`config.mk`:
```
export PLATFORM = ihp-sg13g2
export DESIGN_NAME = keypad_lock_param
export DESIGN_NICKNAME = d
export VERILOG_FILES = /design/src/rtl/keypad_lock_param.sv
export SDC_FILE = /design/constraint.sdc
export NUM_CORES = 1
export LEC_CHECK = 0
export BUFFER_PORTS_ARGS = -buffer_cell sg13g2_buf_2
export CORE_AREA = 20 20 83 86
export DETAILED_ROUTE_END_ITERATION = 16
export DIE_AREA = 0 0 103 106
export GPL_ROUTABILITY_DRIVEN = 0
export PLACE_DENSITY = 0.67
export SLEW_MARGIN = 40
export SYNTH_ARGS = -nofsm -noshare
export SYNTH_HDL_FRONTEND = slang
export SYNTH_SLANG_ARGS = --single-unit
```
`constraint.sdc`:
```
create_clock -name i_clk -period 2.25 [get_ports i_clk]
set_clock_uncertainty 0.2 [all_clocks]
set_input_delay 0.45 -clock i_clk [delete_from_list [all_inputs] [get_ports i_clk]]
set_output_delay 0.45 -clock i_clk [all_outputs]
set_load 0.01 [all_outputs]
```
`src/rtl/keypad_lock_param.sv`:
```
// Parametrised binary keypad lock: CODE_LEN-digit code, failure lockout,
// timed unlock hold and sticky security violation.
module keypad_lock_param #(
  parameter int CODE_LEN = 4,
  parameter logic [CODE_LEN-1:0] CODE = 4'b1000,
  parameter int MAX_FAIL = 3,
  parameter int LOCKOUT_CYC = 16,
  parameter int OPEN_CYC = 1,
  localparam int DW = $clog2(CODE_LEN+1),
  localparam int FW = $clog2(MAX_FAIL+1)
) (
  input  logic          i_clk,
  input  logic          i_rst,
  input  logic          i_enbl,
  input  logic          i_zbut,
  input  logic          i_obut,
  input  logic          i_seci,
  output logic          o_lock,
  output logic          o_ulck,
  output logic          o_rsto,
  output logic          o_secv,
  output logic          o_lkout,
  output logic [DW-1:0] o_digcnt,
  output logic [FW-1:0] o_failcnt
);

  localparam int TMAX = (LOCKOUT_CYC > OPEN_CYC) ? LOCKOUT_CYC : OPEN_CYC;
  localparam int TW = $clog2(TMAX+1);
  localparam logic [DW-1:0] DIG_LAST = DW'(CODE_LEN-1);
  localparam logic [FW-1:0] FAIL_MAX = FW'(MAX_FAIL);
  localparam logic [TW-1:0] OPEN_LAST = TW'(OPEN_CYC-1);
  localparam logic [TW-1:0] LK_LAST = TW'(LOCKOUT_CYC-1);

  typedef enum logic [2:0] {
    S_OFF, S_ENTRY, S_RSTS, S_OPEN, S_LOCKOUT, S_SECV
  } state_t;

  state_t        r_state, w_state_nx;
  logic [DW-1:0] r_digcnt, w_digcnt_nx;
  logic [FW-1:0] r_failcnt, w_failcnt_nx, w_fail_inc;
  logic [TW-1:0] r_tmr, w_tmr_nx;
  logic          r_zprev, r_oprev;
  logic          w_zrise, w_orise, w_press, w_ok, w_want;
  logic [CODE_LEN-1:0] w_code_sh;

  assign w_zrise = i_zbut & ~r_zprev;
  assign w_orise = i_obut & ~r_oprev;
  assign w_press = w_zrise | w_orise;
  // Shift the expected digit into the MSB instead of a computed index
  assign w_code_sh = CODE << r_digcnt;
  assign w_want = w_code_sh[CODE_LEN-1];
  assign w_ok = ~(w_zrise & w_orise) & (w_orise == w_want);
  assign w_fail_inc = (r_failcnt == FAIL_MAX) ? r_failcnt
                                              : r_failcnt + 1'b1;

  always_ff @(posedge i_clk) begin
    if (i_rst) begin
      r_state   <= S_ENTRY;
      r_digcnt  <= '0;
      r_failcnt <= '0;
      r_tmr     <= '0;
      r_zprev   <= 1'b0;
      r_oprev   <= 1'b0;
    end else begin
      r_state   <= w_state_nx;
      r_digcnt  <= w_digcnt_nx;
      r_failcnt <= w_failcnt_nx;
      r_tmr     <= w_tmr_nx;
      r_zprev   <= i_zbut;
      r_oprev   <= i_obut;
    end
  end

  always_comb begin
    w_state_nx   = r_state;
    w_digcnt_nx  = r_digcnt;
    w_failcnt_nx = r_failcnt;
    w_tmr_nx     = r_tmr;
    if (!i_enbl) begin
      w_state_nx   = S_OFF;
      w_digcnt_nx  = '0;
      w_failcnt_nx = '0;
      w_tmr_nx     = '0;
    end else if (i_seci) begin
      w_state_nx  = S_SECV;
      w_digcnt_nx = '0;
      w_tmr_nx    = '0;
    end else begin
      unique case (r_state)
        S_OFF:   w_state_nx = S_ENTRY;
        S_ENTRY: begin
          if (w_press) begin
            if (w_ok) begin
              if (r_digcnt == DIG_LAST) begin
                w_state_nx   = S_OPEN;
                w_digcnt_nx  = '0;
                w_failcnt_nx = '0;
                w_tmr_nx     = '0;
              end else begin
                w_digcnt_nx = r_digcnt + 1'b1;
              end
            end else begin
              w_digcnt_nx  = '0;
              w_failcnt_nx = w_fail_inc;
              w_tmr_nx     = '0;
              w_state_nx   = (w_fail_inc == FAIL_MAX) ? S_LOCKOUT
                                                      : S_RSTS;
            end
          end
        end
        S_RSTS:  w_state_nx = S_ENTRY;
        S_OPEN: begin
          if (r_tmr == OPEN_LAST) begin
            w_state_nx = S_RSTS;
            w_tmr_nx   = '0;
          end else begin
            w_tmr_nx = r_tmr + 1'b1;
          end
        end
        S_LOCKOUT: begin
          if (r_tmr == LK_LAST) begin
            w_state_nx   = S_RSTS;
            w_tmr_nx     = '0;
            w_failcnt_nx = '0;
          end else begin
            w_tmr_nx = r_tmr + 1'b1;
          end
        end
        S_SECV:  w_state_nx = S_SECV;
        default: w_state_nx = S_ENTRY;
      endcase
    end
  end

  assign o_lock    = (r_state != S_OPEN);
  assign o_ulck    = (r_state == S_OPEN);
  assign o_rsto    = (r_state == S_RSTS);
  assign o_secv    = (r_state == S_SECV);
  assign o_lkout   = (r_state == S_LOCKOUT);
  assign o_digcnt  = r_digcnt;
  assign o_failcnt = r_failcnt;

endmodule

```
# Word-level counts from Yosys, hierarchy flattened
# Cells that the tools add are included.
[totals]
ff_bits = 15
latchBits = 0
ram_bits = 0
mem_bits_ro = 0
in_bits = 6
output_inout_bits = 10
elab_cells = 79
mem_count = 0
[classes]
n_addsub = 3
mul = 0
n_div = 0
n_lt_le_gt_ge = 0
n_eq_ne = 23
n_shift = 1
muxes = 23
bitwise = 10
n_reduce_logical = 11
[op_table]
columns = ["op", "count"]
rows = [
  ["two-way mux 3 bit", 9],
  ["two-way mux 5 bit", 5],
  ["one-hot mux 5 bit (3 select lines)", 1],
  ["one-hot mux 3 bit (4 select lines)", 1],
  ["AND reduction 4 bit", 3],
  ["two-way mux 2 bit", 5],
  ["== test 3 x 2 -> 1 bit (second input constant)", 3],
  ["!= test 3 x 2 -> 1 bit (second input constant)", 3],
  ["!= test 4 x 3 -> 1 bit (second input constant)", 2],
  ["!= test 4 bit (second input constant)", 2],
  ["== test 3 bit (second input constant)", 2],
  ["!= test 3 bit (second input constant)", 2],
  ["adder 5 x 1 -> 5 bit (second input constant)", 1],
  ["== test 5 x 4 -> 1 bit (second input constant)", 1],
  ["zero test 5 bit", 1],
  ["!= test 5 bit (second input constant)", 1],
  ["inverter 1 bit", 5],
  ["AND reduction 5 bit", 1],
  ["bitwise AND 1 bit", 4],
  ["== test 2 bit (second input constant)", 2],
  ["!= test 2 x 1 -> 1 bit (second input constant)", 2],
  ["one-hot mux 2 bit (2 select lines)", 1],
  ["<< shifter 4 x 3 -> 4 bit (first input constant)", 1],
  ["adder 3 x 1 -> 3 bit (second input constant)", 1],
  ["12 further kinds", 12],
]

# Depth between registers and ports, before layout
# Gate-level depths: netlist (run 1).
[depth]
ltp_word = 10
mapped_depth = 7

# Least setup slack after synthesis (run 1)
# OpenSTA, ideal clock, no wires.
[synth_path]
path_type = "input to register"
startpoint = "in i_obut"
endpoint = "reg r_tmr[0]"
setup_ps = 138
t_arrival_ps = 1116
slack_ps = 796
stages = 7
cell_sequence = "nor2b_2 -> buf_8 -> a22oi_1 -> o21ai_1 -> nor2_1 -> nor2_2 -> a221oi_1"
[synth_between]
elab_chain_cells = 7
elab_cells_between_ends = 12
classes_between = "eq/ne: 3; mux: 3; bitwise: 5; reduce/logical: 1"
[synth_rtl]
columns = ["element", "line", "rtl"]
rows = [
  ["start, declared", "16", "input logic i_obut,"],
  ["bitwise AND 1 bit *", "47", "assign w_orise = i_obut & ~r_oprev;"],
  ["bitwise AND 1 bit", "52", "assign w_ok = ~(w_zrise & w_orise) & (w_orise == w_want);"],
  ["inverter 1 bit", "52", ""],
  ["bitwise AND 1 bit", "52", ""],
  ["two-way mux 5 bit", "93", "if (w_ok) begin"],
  ["two-way mux 5 bit", "92", "if (w_press) begin"],
  ["one-hot mux 5 bit (3 select lines)", "89", "unique case (r_state)"],
  ["end signal, assigned", "68", "r_tmr <= w_tmr_nx;"],
  ["end, declared", "41", "logic [TW-1:0] r_tmr, w_tmr_nx;"],
]
# Mark *: on every way between the ends. The rest lies on a longest branch, timed or not. The select of a mux whose other input is x is not followed.
# A chain may end at the register's enable or synchronous reset.

# Worst setup path in the final report (run 1)
[layout_path]
startpoint = "reg r_state[2]"
endpoint = "out o_lkout"
[layout_between]
elab_chain_cells = 1
[layout_rtl]
columns = ["element", "line", "rtl"]
rows = [
  ["start, declared", "38", "state_t r_state, w_state_nx;"],
  ["start signal, assigned", "65", "r_state <= w_state_nx;"],
  ["== test 3 bit", "139", "assign o_lkout = (r_state == S_LOCKOUT);"],
  ["end, declared", "22", "output logic o_lkout,"],
]
# No other way between the ends.

==> impl_metrics.py, run 1 <==
metrics = {
    "worst_setup_path": {
        "cp-end-kind": "output pin",
        "r2r-end": "r_tmr[0]",
        "path_class": "flop to output pin",
        "ff2ff_path_depth": 5,
        "crit_start": "r_state[2]",
        "worstPathMaxFanout": 8,
        "worstSetupStartpointType": "flop",
        "worstPathRequired_ps": 1600,
        "crit_path_end": "o_lkout",
        "rr_startpoint": "r_state[0]",
        "arrival_ps": 960,
        "r2r_slack_ps": 850,
    },
    "floorplanning": {
        "die_w_um": 103,
        "start_util": 0.473,
        "die_area_um2": 10900,
        "fp-row-count": 16,
        "tap_cells": 0,
        "core_area_um2": 3770,
        "chipHeight_um": 106,
        "io_pins": 16,
    },
    "route": {
        "drt-initial-drc-count": 81,
        "wire_per_inst_um": 20.9,
        "vias_per_cell": 6.14,
        "drc": 0,
        "dr_wl_metal3_um": 1500,
        "num_vias": 988,
        "wl_metal4_um": 139,
        "drt-total-wl_um": 3360,
        "drt-pass1-iter-count": 4,
        "wl_metal2_um": 1720,
        "final_antenna_net_count": 0,
    },
    "timing": {
        "slew_violations": 0,
        "tns_ps": 0,
        "rsz0062_at_grt": "no",
        "whs_ps": 131,
        "fin_crit_sh": 0.715,
        "fmax_mhz": 621,
        "hold_viol": 0,
        "drv_fanout": 0,
        "period_needed_ps": 1610,
        "timing.slew.headroom": 0.918,
        "tightest_slew_ps": 205,
        "setup_viol": 0,
    },
    "synthesis": {
        "yosysWarnings": 1,
        "synth_area_um2": 1780,
        "synth_flop_cell": "dfrbpq_1",
        "seq_area_frac_synth": 0.412,
        "ys_seq_elements": 15,
        "synth_cell_types": 27,
        "synthCells": 126,
        "synth.avg_cell_area_um2": 14.2,
    },
    "pwr": {
        "vdd_drop_max_mv": 2.25,
        "seq_power_share": 0.686,
        "p_int_mw": 0.433,
        "p_per_area_nw_per_um2": 261,
        "p_clk_frac": 0.195,
        "power_switching_mw": 0.104,
        "netSwitchingFraction": 0.193,
        "comb_power_share": 0.118,
        "power.leakage_nw": 112,
    },
    "layout": {
        "stdcell_area_um2": 2060,
        "layout_commonest_cell": "buf_2",
        "drive_above_1_share": 0.174,
        "final_cell_mix": "buf_2 (20), dfrbpq_1 (15), tiehi (15), nand2_1 (14), o21ai_1 (12)",
        "diodes": 0,
        "nets": 168,
        "syn2layout_area_growth_pct": 15.3,
        "multi_input_area_um2": 978,
        "seqCellArea_um2": 735,
        "fillCellCount": 235,
    },
    "cts": {
        "cts_resized": 0,
        "clk_latency_ps": 190,
        "hold_buffers": 0,
        "cts.path.max_buffers": 2,
        "cts_max_level": 2,
        "clk_pin_slew_ps": 50,
        "tritoncts": "built",
        "cts_num_sinks": 15,
        "cts_setup_buffers": 0,
        "ctsRootBufferMaster": "buf_2",
        "cts_buffers": 5,
    },
    "global_route": {
        "grt_use_total": 0.0453,
        "grt_overflow_total": 0,
        "grt_max_degree": 9,
        "grt_pass1_wl_um": 5340,
        "antenna_found_initial": 0,
        "grt_pass1_vias": 945,
    },
    "worst_hold_path": {
        "hold_path_class": "flop to flop",
    },
    "placed_design": {
        "dpl.hpwl_um": 2610,
        "io_buffers": 15,
        "placed_area_um2": 2000,
    },
    "outcome": {
        "outcome": "finished clean",
    },
    "flow_run": {
        "maxCapViolations": 0,
    },
}
==> cell type report <==
cell class | count | share of cell area
inverter | 6 | 0.0159
sequential | 15 | 0.357
clock inverter | 1 | 0.00265
clock buffer | 5 | 0.0221
timing repair buffer | 17 | 0.0733
tie | 15 | 0.0530
multi-input combinational | 102 | 0.476
==> worst min-delay path by stage <==
stage                            start            to  cells after the start  slack (ps)
after floorplan               r_tmr[3]      r_tmr[3]                      2         100
after global placement    o_failcnt[0]  o_failcnt[1]                      2         110
after detailed placement   o_digcnt[2]   o_digcnt[2]                      2         110
after CTS                  o_digcnt[2]   o_digcnt[2]                      2         130
after global routing      o_failcnt[0]  o_failcnt[1]                      2         160
final                      o_digcnt[2]   o_digcnt[2]                      2         130
==> per-layer routing <==
layer,up-vias,part of all wire,global-route usage
Metal4,0,0.041,0
Metal1,507,-,-
Metal2,448,0.51,0.120
Metal5,-,0,0
Metal3,33,0.45,0.0691
==> power groups by stage <==
stage / Combinational (mW) / Clock [mW] / Sequential, mW
3_5_place_dp: 0.0625 / 0 / 0.374
2_1_floorplan: 0.0472 / 0 / 0.373
4_1_cts: 0.0629 / 0.109 / 0.369
6_report: 0.0635 / 0.105 / 0.369
3_3_place_gp: 0.0612 / 0 / 0.374
5_1_grt: 0.0710 / 0.120 / 0.368
==> Yosys cell counts (all sizes together), types with 3 or more instances <==
master	n	share of area
dfrbpq	15	0.41
nand2	14	0.057
nor2	12	0.051
o21ai	12	0.061
a21oi	10	0.051
nor2b	9	0.052
nand2b	7	0.036
nand3	7	0.036
inv	6	0.018
nor3	5	0.034
a22oi	4	0.024
and2	4	0.020
a221oi	3	0.024
nand4	3	0.018
nor4	3	0.018
or2	3	0.016
==> critical path, cell delays in order, from the launching register on <==
cell,delay (ps)
dfrbpq_1,210
nor2b_1,180
nor2b_2,250
buf_2,140
==> registers in the layout (all words and copies together) (netlist names) <==
register   count
r_state        3
o_failcnt      2
o_digcnt       3
r_tmr          5
r_oprev        1
r_zprev        1
==> logic make-up (layout without fill, tap and decap cells) <==
family                 after synthesis  after routing  share of synthesized area
AO/OA/AOI/OAI                       31             31                      0.175
XOR/XNOR                             3              3                     0.0244
buffers and inverters                8             29                     0.0356
flip-flops                          15             15                      0.412
multiplexers                         1              1                     0.0112
other                                1             15                    0.00407
AND/OR/NAND/NOR                     67             67                      0.338
==> metrics by stage <==
step	utilization	power, mW	instances	worst slack, ps
CTS	0.545	0.540	161	628
finish	0.545	0.538	161	640
detailed placement	0.531	0.436	155	569
global placement	0.531	0.435	155	608
global route	0.545	0.560	161	570
floorplan	-	0.420	140	796
(Power assumes the default switching activity.)
==> run 2, diff against run 1 <==
--- a/config.mk
+++ b/config.mk
@@ -10,7 +10,7 @@
 export DETAILED_ROUTE_END_ITERATION = 16
 export DIE_AREA = 0 0 103 106
 export GPL_ROUTABILITY_DRIVEN = 0
-export PLACE_DENSITY = 0.67
+export PLACE_DENSITY = 0.69
 export SLEW_MARGIN = 40
 export SYNTH_ARGS = -nofsm -noshare
 export SYNTH_HDL_FRONTEND = slang
==> constraint.sdc (replaced) <==
create_clock -name i_clk -period 1.46 [get_ports i_clk]
set_clock_uncertainty 0.2 [all_clocks]
set_input_delay 0.292 -clock i_clk [delete_from_list [all_inputs] [get_ports i_clk]]
set_output_delay 0.292 -clock i_clk [all_outputs]
set_load 0.01 [all_outputs]
==> run 2 against run 1 <==
  * Via count shrank 1.3%
  * Global-route usage is essentially flat
  * Final cell count grew 3.7%
  * Sequential share of layout area shrank 1.0 points
  * Count of clock-buffer cells in the layout is the same
  * Worst setup slack lost 580 ps
  * Utilization grew 1.8 points
  * Critical path depth grew 3
  * Register-to-register slack lost 790 ps
  * Clock power grew 56%
  * Critical endpoint is now o_failcnt[0]
==> impl_metrics.py, run 2 (same netlist as run 1, synthesis figures left out) <==
metrics = {
    "outcome": {
        "outcome": "finished clean",
    },
    "floorplanning": {
        "core_area_um2": 3770,
        "die_w_um": 103,
        "tap_cells": 0,
        "chipHeight_um": 106,
        "io_pins": 16,
        "fp-row-count": 16,
        "die_area_um2": 10900,
        "start_util": 0.473,
    },
    "global_route": {
        "grt_pass1_wl_um": 5380,
        "grt_use_total": 0.0456,
        "grt_pass1_vias": 936,
        "grt_max_degree": 9,
        "grt_overflow_total": 0,
        "antenna_found_initial": 0,
    },
    "layout": {
        "layout.cells.non_filler": 167,
        "final_cell_mix": "buf_2 (21), tiehi (15), nand2_1 (14), dfrbpq_1 (14), o21ai_1 (12)",
        "drive_above_1_share": 0.192,
        "fillCellCount": 226,
        "layout_commonest_cell": "buf_2",
        "top_register": "r_tmr",
        "largest_reg_flops": 5,
        "syn2layout_area_growth_pct": 19.0,
        "final_util": 0.563,
        "diodes": 0,
        "nets": 174,
    },
    "cts": {
        "cts_max_level": 2,
        "cts.path.max_buffers": 2,
        "tritoncts": "built",
        "cts_num_sinks": 15,
        "ctsRootBufferMaster": "buf_2",
        "cts_buffers": 5,
        "clk_pin_slew_ps": 50,
        "clk_latency_ps": 190,
    },
    "route": {
        "final_antenna_net_count": 0,
        "num_vias": 975,
        "wire_per_inst_um": 20.4,
        "drt-initial-drc-count": 59,
        "drt-pass1-iter-count": 4,
        "drt-total-wl_um": 3410,
        "vias_per_cell": 5.84,
        "drc": 0,
    },
    "flow_run": {
        "maxCapViolations": 0,
    },
    "placed_design": {
        "io_buffers": 15,
        "dpl.hpwl_um": 2640,
        "dp_slack_ps": -38.8,
        "placed_cells": 158,
    },
    "timing": {
        "drv_fanout": 0,
        "timing.slew.headroom": 0.910,
        "finalWorstSetupSlack_ps": 56.7,
        "tns_ps": 0,
        "tightest_slew_ps": 225,
        "hold_viol": 0,
        "setup_viol": 0,
        "slew_violations": 0,
        "fin_crit_sh": 0.961,
        "period_needed_ps": 1400,
        "fmax_mhz": 713,
    },
    "pwr": {
        "vdd_drop_max_mv": 4.08,
        "p_per_area_nw_per_um2": 395,
        "power_mw": 0.839,
        "power.leakage_nw": 110,
    },
    "worst_setup_path": {
        "arrival_ps": 1270,
        "cp-end-kind": "flop",
        "worstSetupStartpointType": "flop",
        "worstPathMaxFanout": 7,
        "worstPathRequired_ps": 1330,
        "path_class": "flop to flop",
    },
    "worst_hold_path": {
        "hold_path_class": "input port to flop",
    },
}
## run 2: metrics by stage
step / hold slack [ps] / instance area, µm²
2_1_floorplan: 102 / 1890
3_3_place_gp: 115 / 2030
3_5_place_dp: 118 / 2030
4_1_cts: 46.1 / 2080
5_1_grt: 28.4 / 2120
6_report: 55.8 / 2120
## run 2: path summary, 6_finish.rpt
kind               startpoint  cells past startpoint  slack [ps]      endpoint
hold / removal         i_obut                      2          60       r_oprev
setup reg to reg  o_digcnt[1]                      6          60  o_failcnt[0]
hold reg to reg   o_digcnt[2]                      2         130   o_digcnt[2]
setup / recovery  o_digcnt[1]                      6          60  o_failcnt[0]
## run 2: power breakdown
part,switching (mW),total (mW),internal [mW]
Sequential,0.00602,0.570,0.564
Clock,0.0943,0.164,0.0696
Combinational,0.0638,0.105,0.0414
## run 2: cell type report
class                   instances  area [µm²]  share of cell area
flip-flops and latches         15         737               0.347
tie cells                      15         109              0.0513
clock buffers                   5        45.4              0.0214
inverters                       6        32.7              0.0154
clock inverters                 1        5.44             0.00256
multi-input cells             102         982               0.462
repair buffers                 23         212               0.100
## run 2: critical path, stage by stage, from the launching register on
cell	delay, ps
dfrbpq_1	250
nor2b_1	150
a21oi_1	80
o21ai_1	210
a22oi_1	180
o21ai_1	120
o21ai_1	70
## run 2: per-layer routing
metal / vias to the layer above / routed length [µm] / global-route usage
Metal3: 26 / 1550 / 0.0741
Metal4: 0 / 105 / 0
Metal1: 517 / - / -
Metal5: - / 0 / 0
Metal2: 432 / 1750 / 0.114
## run 2: timing repair
action                                  in CTS  in global routing
endpoints found under the setup margin       0                  3
resized for setup                            0                  2
hold buffers                                 0                  0
setup buffers                                0                  3
